==> src/rtl/lsu_mem_stage.sv <==
// rtl/lsu_mem_stage.sv - MEM-stage load/store unit: word-wide big-endian accesses, sub-word stores by read-modify-write
module lsu_mem_stage #(
  parameter int TIMEOUT_CYC = 16
) (
  input  logic        clk_i,
  input  logic        rst_i,
  input  logic        req_i,
  input  logic        is_store_i,
  input  logic [2:0]  funct3_i,
  input  logic [31:0] addr_i,
  input  logic [31:0] wdata_i,
  output logic        ready_o,
  output logic        done_o,
  output logic        err_o,
  output logic [31:0] load_data_o,
  output logic        mem_ren_o,
  output logic        mem_wen_o,
  output logic [31:0] mem_addr_o,
  output logic [31:0] mem_wd_o,
  input  logic [31:0] mem_rd_i,
  input  logic        mem_rdy_i
);

  localparam int CW = $clog2(TIMEOUT_CYC + 1);

  typedef enum logic [2:0] {
    S_IDLE,
    S_CHECK,
    S_READ,
    S_WRITE,
    S_RESP
  } state_t;

  state_t          state_q;
  logic            store_q;
  logic [2:0]      f3_q;
  logic [31:0]     addr_q;
  logic [31:0]     wdata_q;
  logic [31:0]     rbuf_q;
  logic [CW-1:0]   cnt_q;
  logic            got_q;
  logic            fault_q;
  logic            ready_q;
  logic            done_q;
  logic            err_q;
  logic [31:0]     load_data_q;
  logic            mem_ren_q;
  logic            mem_wen_q;
  logic [31:0]     mem_addr_q;
  logic [31:0]     mem_wd_q;

  logic            bad_d;
  logic            is_sw_d;
  logic [31:0]     load_d;
  logic [31:0]     merge_d;
  logic [31:0]     aligned_d;

  assign ready_o     = ready_q;
  assign done_o      = done_q;
  assign err_o       = err_q;
  assign load_data_o = load_data_q;
  assign mem_ren_o   = mem_ren_q;
  assign mem_wen_o   = mem_wen_q;
  assign mem_addr_o  = mem_addr_q;
  assign mem_wd_o    = mem_wd_q;

  // Decode of the latched request: fault detection, load extraction and store merge
  always_comb begin
    logic legal;
    logic misaligned;
    logic [7:0]  byte_v;
    logic [15:0] half_v;

    legal      = 1'b0;
    misaligned = 1'b0;
    byte_v     = 8'h00;
    half_v     = 16'h0000;
    load_d     = rbuf_q;
    merge_d    = wdata_q;
    aligned_d  = {addr_q[31:2], 2'b00};

    case (f3_q)
      3'b000, 3'b001, 3'b010: legal = 1'b1;
      3'b100, 3'b101:         legal = !store_q;
      default:                legal = 1'b0;
    endcase

    if (f3_q[1:0] == 2'b01 && addr_q[0])            misaligned = 1'b1;
    if (f3_q[1:0] == 2'b10 && addr_q[1:0] != 2'b00) misaligned = 1'b1;

    bad_d   = !legal || misaligned;
    is_sw_d = store_q && (f3_q == 3'b010);

    // Byte offset 0 is the most significant byte of the word
    case (addr_q[1:0])
      2'd0:    byte_v = rbuf_q[31:24];
      2'd1:    byte_v = rbuf_q[23:16];
      2'd2:    byte_v = rbuf_q[15:8];
      default: byte_v = rbuf_q[7:0];
    endcase
    half_v = addr_q[1] ? rbuf_q[15:0] : rbuf_q[31:16];

    case (f3_q[1:0])
      2'b00:   load_d = {{24{byte_v[7] & !f3_q[2]}}, byte_v};
      2'b01:   load_d = {{16{half_v[15] & !f3_q[2]}}, half_v};
      default: load_d = rbuf_q;
    endcase

    case (f3_q[1:0])
      2'b00: begin
        case (addr_q[1:0])
          2'd0:    merge_d = {wdata_q[7:0], rbuf_q[23:0]};
          2'd1:    merge_d = {rbuf_q[31:24], wdata_q[7:0], rbuf_q[15:0]};
          2'd2:    merge_d = {rbuf_q[31:16], wdata_q[7:0], rbuf_q[7:0]};
          default: merge_d = {rbuf_q[31:8], wdata_q[7:0]};
        endcase
      end
      2'b01:   merge_d = addr_q[1] ? {rbuf_q[31:16], wdata_q[15:0]}
                                   : {wdata_q[15:0], rbuf_q[15:0]};
      default: merge_d = wdata_q;
    endcase
  end

  // Request sequencer; every output is a register so nothing passes combinationally from req
  always_ff @(posedge clk_i or posedge rst_i) begin
    if (rst_i) begin
      state_q     <= S_IDLE;
      store_q     <= 1'b0;
      f3_q        <= 3'b000;
      addr_q      <= 32'h0;
      wdata_q     <= 32'h0;
      rbuf_q      <= 32'h0;
      cnt_q       <= '0;
      got_q       <= 1'b0;
      fault_q     <= 1'b0;
      ready_q     <= 1'b1;
      done_q      <= 1'b0;
      err_q       <= 1'b0;
      load_data_q <= 32'h0;
      mem_ren_q   <= 1'b0;
      mem_wen_q   <= 1'b0;
      mem_addr_q  <= 32'h0;
      mem_wd_q    <= 32'h0;
    end else begin
      done_q <= 1'b0;
      err_q  <= 1'b0;
      case (state_q)
        S_IDLE: begin
          if (req_i) begin
            store_q <= is_store_i;
            f3_q    <= funct3_i;
            addr_q  <= addr_i;
            wdata_q <= wdata_i;
            ready_q <= 1'b0;
            state_q <= S_CHECK;
          end
        end
        S_CHECK: begin
          if (bad_d) begin
            fault_q <= 1'b1;
            state_q <= S_RESP;
          end else if (is_sw_d) begin
            mem_wen_q  <= 1'b1;
            mem_addr_q <= aligned_d;
            mem_wd_q   <= wdata_q;
            state_q    <= S_WRITE;
          end else begin
            mem_ren_q  <= 1'b1;
            mem_addr_q <= aligned_d;
            cnt_q      <= '0;
            got_q      <= 1'b0;
            state_q    <= S_READ;
          end
        end
        S_READ: begin
          if (got_q) begin
            // Word captured on the previous edge; rbuf is now stable for extraction/merge
            got_q <= 1'b0;
            if (store_q) begin
              mem_wen_q <= 1'b1;
              mem_wd_q  <= merge_d;
              state_q   <= S_WRITE;
            end else begin
              mem_addr_q <= 32'h0;
              state_q    <= S_RESP;
            end
          end else if (mem_rdy_i) begin
            rbuf_q    <= mem_rd_i;
            cnt_q     <= '0;
            got_q     <= 1'b1;
            mem_ren_q <= 1'b0;
          end else if (cnt_q == CW'(TIMEOUT_CYC - 1)) begin
            cnt_q      <= '0;
            mem_ren_q  <= 1'b0;
            mem_addr_q <= 32'h0;
            fault_q    <= 1'b1;
            state_q    <= S_RESP;
          end else begin
            cnt_q <= cnt_q + 1'b1;
          end
        end
        S_WRITE: begin
          mem_wen_q  <= 1'b0;
          mem_wd_q   <= 32'h0;
          mem_addr_q <= 32'h0;
          state_q    <= S_RESP;
        end
        S_RESP: begin
          done_q      <= 1'b1;
          err_q       <= fault_q;
          load_data_q <= (fault_q || store_q) ? 32'h0 : load_d;
          fault_q     <= 1'b0;
          ready_q     <= 1'b1;
          state_q     <= S_IDLE;
        end
        default: begin
          state_q <= S_IDLE;
          ready_q <= 1'b1;
        end
      endcase
    end
  end

endmodule

==> config.mk <==
export PLATFORM = asap7
export DESIGN_NAME = lsu_mem_stage
export DESIGN_NICKNAME = d
export VERILOG_FILES = /design/src/rtl/lsu_mem_stage.sv
export SDC_FILE = /design/constraint.sdc
export NUM_CORES = 1
export LEC_CHECK = 0
export BUFFER_PORTS_ARGS = -buffer_cell BUFx2_ASAP7_75t_R
export CAP_MARGIN = 10
export CORE_MARGIN = 1.2
export CORE_UTILIZATION = 40
export CORNER = TC
export CTS_BUF_LIST = BUFx16f_ASAP7_75t_R
export CTS_CLUSTER_SIZE = 25
export DETAILED_ROUTE_END_ITERATION = 7
export PLACE_DENSITY = 0.66
export SETUP_SLACK_MARGIN = 20.0
export SLEW_MARGIN = 0
export SYNTH_ARGS = -nofsm -noshare
export SYNTH_HDL_FRONTEND = slang
export SYNTH_SLANG_ARGS = --single-unit
==> constraint.sdc <==
# times in ps, capacitances in fF
create_clock -name clk_i -period 1720 [get_ports clk_i]
set_input_delay 344 -clock clk_i [delete_from_list [all_inputs] [get_ports clk_i]]
set_output_delay 344 -clock clk_i [all_outputs]
set_load 5 [all_outputs]
==> impl_metrics.yaml, run 1 <==
worst_hold_path:
  hp-class: "reg -> reg"
  min_from: "mem_wen_o"
timing:
  period_needed_ps: 631
  rsz0062_at_grt: "no"
  fin_crit_sh: 0.367
  drv_slew: 0
  slew-limit-headroom: 0.180
  worst-slew-pin-transition_ps: 262
  setup_viol: 0
  finClkSkew_ps: 7.04
  finalHoldViolCount: 0
  fmaxAchievable_mhz: 1590
  fin_setup_tns_ps: 0
power:
  irDropWorstVdd_v: 0.00131
  p_per_area_nw_per_um2: 4540
  p_leak_uw: 0.125
  p_total_uw: 841
route:
  vias: 11300
  antenna_left: 0
  vias_per_cell: 7.18
  first_pass_iters: 4
  drt_iter0_markers: 363
  drc: 0
  routed_wl_um: 3870
  post_drt_wl_per_cell_um: 2.46
synth:
  syn_inst: 1073
  netlist_area_um2: 158
  synthArstFlopShare: 1.00
  synthFlopType: "DFFASRHQNx1"
  yosysWarnings: 1
  yosys-top-cells-area: "DFFASRHQNx1, OA21x2, NAND2x1, AO21x1, INVx1"
  synth_common_cells: "DFFASRHQNx1, OA21x2, INVx1, NAND2x1, AO21x1"
  ys_types: 35
  ys_ff_latch: 209
  avgSynthCellArea_um2: 0.147
  ys_seq_area_frac: 0.502
  yosysTopAreaCellShare: 0.502
  synth_most_common_cell: "DFFASRHQNx1"
  synth_top_area_cell: "DFFASRHQNx1"
die:
  core_um2: 384
  dieHeight_um: 22.3
  initial_core_util: 0.410
  die_area_um2: 495
  core.rowCount: 72
  fp.dieW_um: 22.3
  ios: 205
global_routing:
  grt_pass1_vias: 10300
  grt_start_max_net_pins: 101
  grt_remaining_overflow: 0
  grt_first_pass_wirelength_um: 5910
  track_usage: 0.0921
cts:
  tritoncts: "done"
  htree_levels: 1
  cts.clk_slew.worst_paths_ps: 17
  postCtsHoldBufs: 0
  cts_buffers: 14
  root_buffer: "BUFx16f"
  clk_latency_ps: 68
  cts_max_path_buffers: 3
  ctsResizeCount: 0
  postCtsSetupBuffers: 0
  cts_sinks: 209
final_layout:
  antennaDiodeCount: 0
  register_area_um2: 79.2
  drive_gt1_frac: 0.332
  syn_to_final_growth_pct: 17.5
  final_net_count: 1529
  multiInputGateArea_um2: 65.4
  fillCellCount: 2001
worst_setup_path:
  cp_max_fo: 60
  crit_chain: "BUFx2, INVx1, AND5x1, OA222x2, BUFx3, OA21x2"
  startpoint: "mem_rdy_i"
  arrival_ps: 677
  cp-start-kind: "input pin"
  crit_type: "in -> reg"
  reg2reg_from: "state_q[0]"
  endpoint_kind: "flop"
  critical_path.max_stage_delay_ps: 69
  crit_required_ps: 1766
  cpMaxStageDelayCell: "BUFx3"
placed_design:
  hpwl_um: 2900
  gp_congestion: 0.620
  portBuffers: 202
outcome:
  status: "complete, no violations"
run:
  drv_cap: 0
==> power breakdown <==
group,switching [µW],internal [µW]
Clock,53.3,62.0
Sequential,70.0,239
Combinational,225,191
==> cell usage in the layout, fill, tap and decap left out, drive strengths merged <==
cell         n
OA211       18
AND5         1
OR2          8
OA222        9
OA221        1
AO22        16
CKINVDC      1
OAI21       39
AOI22        2
NOR2        31
OAI22       36
OA22         1
AND4         6
TIEHI      209
BUF        224
TIELO        2
AOI21        9
OR3          6
AO221        6
AND3        29
NAND2      122
OA33         8
INV        152
AO21        77
AND2        17
OR5          1
OA21       179
OR4         12
DFFASRHQN  209
AO32         2
==> worst paths after layout <==
check	endpoint	slack, ps	cells past startpoint
worst min register to register	mem_wen_o	56	1
worst min-delay path	mem_wen_o	56	1
worst max register to register	addr_q[8]	1237	5
worst max-delay path	mem_addr_o[24]	1089	6
min in group asynchronous	mem_wd_o[16]	299	2
max in group asynchronous	load_data_o[24]	1212	3
==> worst max-delay path, delay by kind of cell <==
| kind | cells | cell delay (ps) |
|---|---|---|
| compound gates | 2 | 91 |
| buf+inv | 3 | 135 |
| simple gates | 1 | 51 |
==> metrics by stage <==
stage          cell area [µm²]  hold WS (ps)  cells   util  setup slack (ps)
2_1_floorplan              167          54.8   1282      -               582
3_3_place_gp               180          56.2   1553  0.468              1043
3_5_place_dp               180          56.9   1553  0.468              1039
4_1_cts                    185          56.6   1577  0.482              1114
5_1_grt                    185          57.6   1577  0.482              1088
6_report                   185          56.1   1577  0.482              1089
==> logic make-up (layout without fill, tap and decap cells) <==
logic type             Yosys count  in the layout  synth area share
AND/OR/NAND/NOR                233            233             0.132
buffers and inverters          226            377            0.0827
other                            2            211          0.000555
flip-flops                     209            209             0.502
AO/OA/AOI/OAI                  403            403             0.283
==> per-layer routing <==
layer | wire length, µm | global-route usage
M2 | 1410 | 0.215
M3 | 1810 | 0.176
M4 | 429 | 0.0288
M5 | 228 | 0.0335
M6 | 0 | 0
M7 | 0 | 0
==> flip-flops by register name, summed over array words and instances (netlist names), 3 cells and up <==
name,flops
addr_q,32
cnt_q,5
f3_q,3
load_data_o,32
mem_addr_o,30
mem_wd_o,32
rbuf_q,32
state_q,3
wdata_q,32
==> final cells by class <==
class / count / area share
tap: 144 / 0.0227
clock buffer: 15 / 0.0260
inverter: 144 / 0.0343
multi-input combinational: 636 / 0.353
timing repair buffer: 209 / 0.0831
clock inverter: 9 / 0.00417
tie: 211 / 0.0498
sequential: 209 / 0.427
No activity file was read; power rests on OpenSTA's default activity.
==> inputs of run 2 (changes only) <==
- ABC_AREA: not set -> 1
- PLACE_DENSITY: 0.66 -> 0.65
- clock period: 1720 -> 640 ps (I/O delays scaled with it)
==> run 2 against run 1 <==
Against the previous run: clock skew increased by 0.64 ps; hold slack improved by 1.2 ps; routed wire length increased by 9.9%; critical path type is now reg -> reg.
==> impl_metrics.yaml, run 2 <==
outcome:
  status: "complete, no violations"
power:
  p_total_uw: 2560
  irDropWorstVdd_v: 0.00401
  p_per_area_nw_per_um2: 12700
  p_leak_uw: 0.130
global_routing:
  grt_remaining_overflow: 0
  grt_start_max_net_pins: 113
  grt_pass1_vias: 10900
  track_usage: 0.0937
  grt_first_pass_wirelength_um: 6360
worst_setup_path:
  cp-start-kind: "flop"
  worstReg2RegEnd: "mem_wen_o"
  path_buf_inv: 2
  cp_max_fo: 21
  reg2reg_from: "state_q[2]"
  cpMaxStageDelayCell: "DFFASRHQNx1"
  crit_required_ps: 686
  critical_path.max_stage_delay_ps: 111
  arrival_ps: 576
  crit_type: "reg -> reg"
  ff2ff_path_depth: 7
  crit_chain: "BUFx3, NAND2x1, NOR2x2, AO21x2, NAND2x2, INVx4, OAI21x1"
  r2r_slack_ps: 110
  critPathTopFamily: "simple AND/OR/NAND/NOR gates"
  endpoint_kind: "flop"
cts:
  cts.clk_slew.worst_paths_ps: 18
  ctsResizeCount: 0
  postCtsHoldBufs: 0
  htree_levels: 1
  root_buffer: "BUFx16f"
  tritoncts: "done"
  cts_buffers: 14
  cts_max_path_buffers: 3
  cts_sinks: 209
  clk_latency_ps: 69
  postCtsSetupBuffers: 0
die:
  fp.dieW_um: 23.1
  die_area_um2: 533
  core_um2: 423
  ios: 205
  initial_core_util: 0.405
  core.rowCount: 76
  dieHeight_um: 23.1
timing:
  drv_slew: 0
  worst-slew-pin-transition_ps: 219
  fmaxAchievable_mhz: 1890
  rsz0062_at_grt: "no"
  fin_setup_tns_ps: 0
  fin_hold_ws_ps: 57.3
  setup_viol: 0
  finClkSkew_ps: 7.67
  fin_crit_sh: 0.828
  finalHoldViolCount: 0
  slew-limit-headroom: 0.315
  period_needed_ps: 530
worst_hold_path:
  min_from: "load_data_o[4]"
  hp-class: "reg -> reg"
  worst_hold_path.num_cells: 1
  worstHoldEndpoint: "load_data_o[4]"
synth:
  yosys-top-cells-area: "DFFASRHQNx1, AOI21x1, NAND2x1, AO21x1, INVx1"
  netlist_area_um2: 171
  synth-simple-area-share: 0.186
  ys_types: 30
  synthArstFlopShare: 1.00
  synth_common_cells: "DFFASRHQNx1, INVx1, NAND2x1, AOI21x1, AO21x1"
  synth_top_area_cell: "DFFASRHQNx1"
  synth_comb_area_leader: "compound AO/OA/AOI/OAI gates"
  synth_adder_area_share: 0
  yosysTopAreaCellShare: 0.463
  synth_most_common_cell: "DFFASRHQNx1"
  synthFlopType: "DFFASRHQNx1"
  yosysWarnings: 1
  avgSynthCellArea_um2: 0.140
  syn_inst: 1219
  synthXorXnorAreaFrac: 0.00187
  synth_compound_gate_area_share: 0.267
  ys_ff_latch: 209
  ys_seq_area_frac: 0.463
final_layout:
  final_net_count: 1683
  fillCellCount: 2233
  register_area_um2: 79.2
  antennaDiodeCount: 0
  syn_to_final_growth_pct: 17.4
  multiInputGateArea_um2: 77.9
  drive_gt1_frac: 0.234
  final_cell_mix: "DFFASRHQNx1, TIEHIx1, BUFx2, NAND2x1, INVx1"
placed_design:
  portBuffers: 202
  hpwl_um: 3120
  gp_congestion: 0.586
route:
  drc: 0
  first_pass_iters: 4
  routed_wl_um: 4260
  vias: 12300
  post_drt_wl_per_cell_um: 2.45
  antenna_left: 0
  drt_iter0_markers: 321
  vias_per_cell: 7.07
run:
  drv_cap: 0
-- run 2: cell types whose count changed after synthesis, moves of 29 or more --
cell     delta
NOR2x1     +36
OA21x2    -111
NAND3x1    +29
AOI21x1   +139
NAND2x1    +40
AO21x1     +35
-- run 2: cell families after synthesis --
family / count (synthesis)
AOI/OAI and AO/OA: 418
xor gates and xnor gates: 2
buffers and inverters: 254
DFF: 209
other: 2
and+or+nand+nor: 334
-- run 2: cell type report --
class / instances / area share
sequential: 209 / 0.394
multi-input combinational: 754 / 0.388
timing repair buffer: 221 / 0.0838
tie: 211 / 0.0459
inverter: 168 / 0.0376
clock buffer: 15 / 0.0239
tap: 152 / 0.0220
clock inverter: 9 / 0.00479
-- run 2: power breakdown --
part	internal [µW]	leakage (µW)	switching [µW]
combinational	528	0.0853	940
clock	168	0.00853	150
sequential	636	0.0362	138
-- run 2: layer usage --
layer / global-route usage / up-vias / share of wire / routed length (µm)
M1: - / 4449 / - / -
M2: 0.237 / 6943 / 0.41 / 1740
M3: 0.171 / 750 / 0.44 / 1890
M4: 0.0263 / 158 / 0.097 / 412
M5: 0.0289 / 0 / 0.050 / 211
M6: 0 / 0 / 0 / 0
M7: 0 / - / 0 / 0
-- run 2: stage by stage --
stage | worst slack (ps) | cell area [µm²] | std cells | util
final | 110 | 201 | 1739 | 0.475
after global routing | 97.1 | 201 | 1739 | 0.475
after CTS | 131 | 201 | 1738 | 0.474
after detailed placement | 131 | 195 | 1714 | 0.460
after global placement | 136 | 195 | 1714 | 0.460
after floorplan | 114 | 180 | 1428 | -
-- run 2: worst max path at each step --
stage          startpoint      endpoint  slack, ps  cells past startpoint
5_1_grt        state_q[2]     mem_wen_o         97                      7
3_5_place_dp   state_q[2]  mem_wd_o[28]        131                      7
2_1_floorplan       rst_i       ready_o        114                      1
4_1_cts        state_q[2]     mem_wen_o        131                      7
3_3_place_gp   state_q[2]     mem_wen_o        136                      7
6_report       state_q[2]     mem_wen_o        110                      7
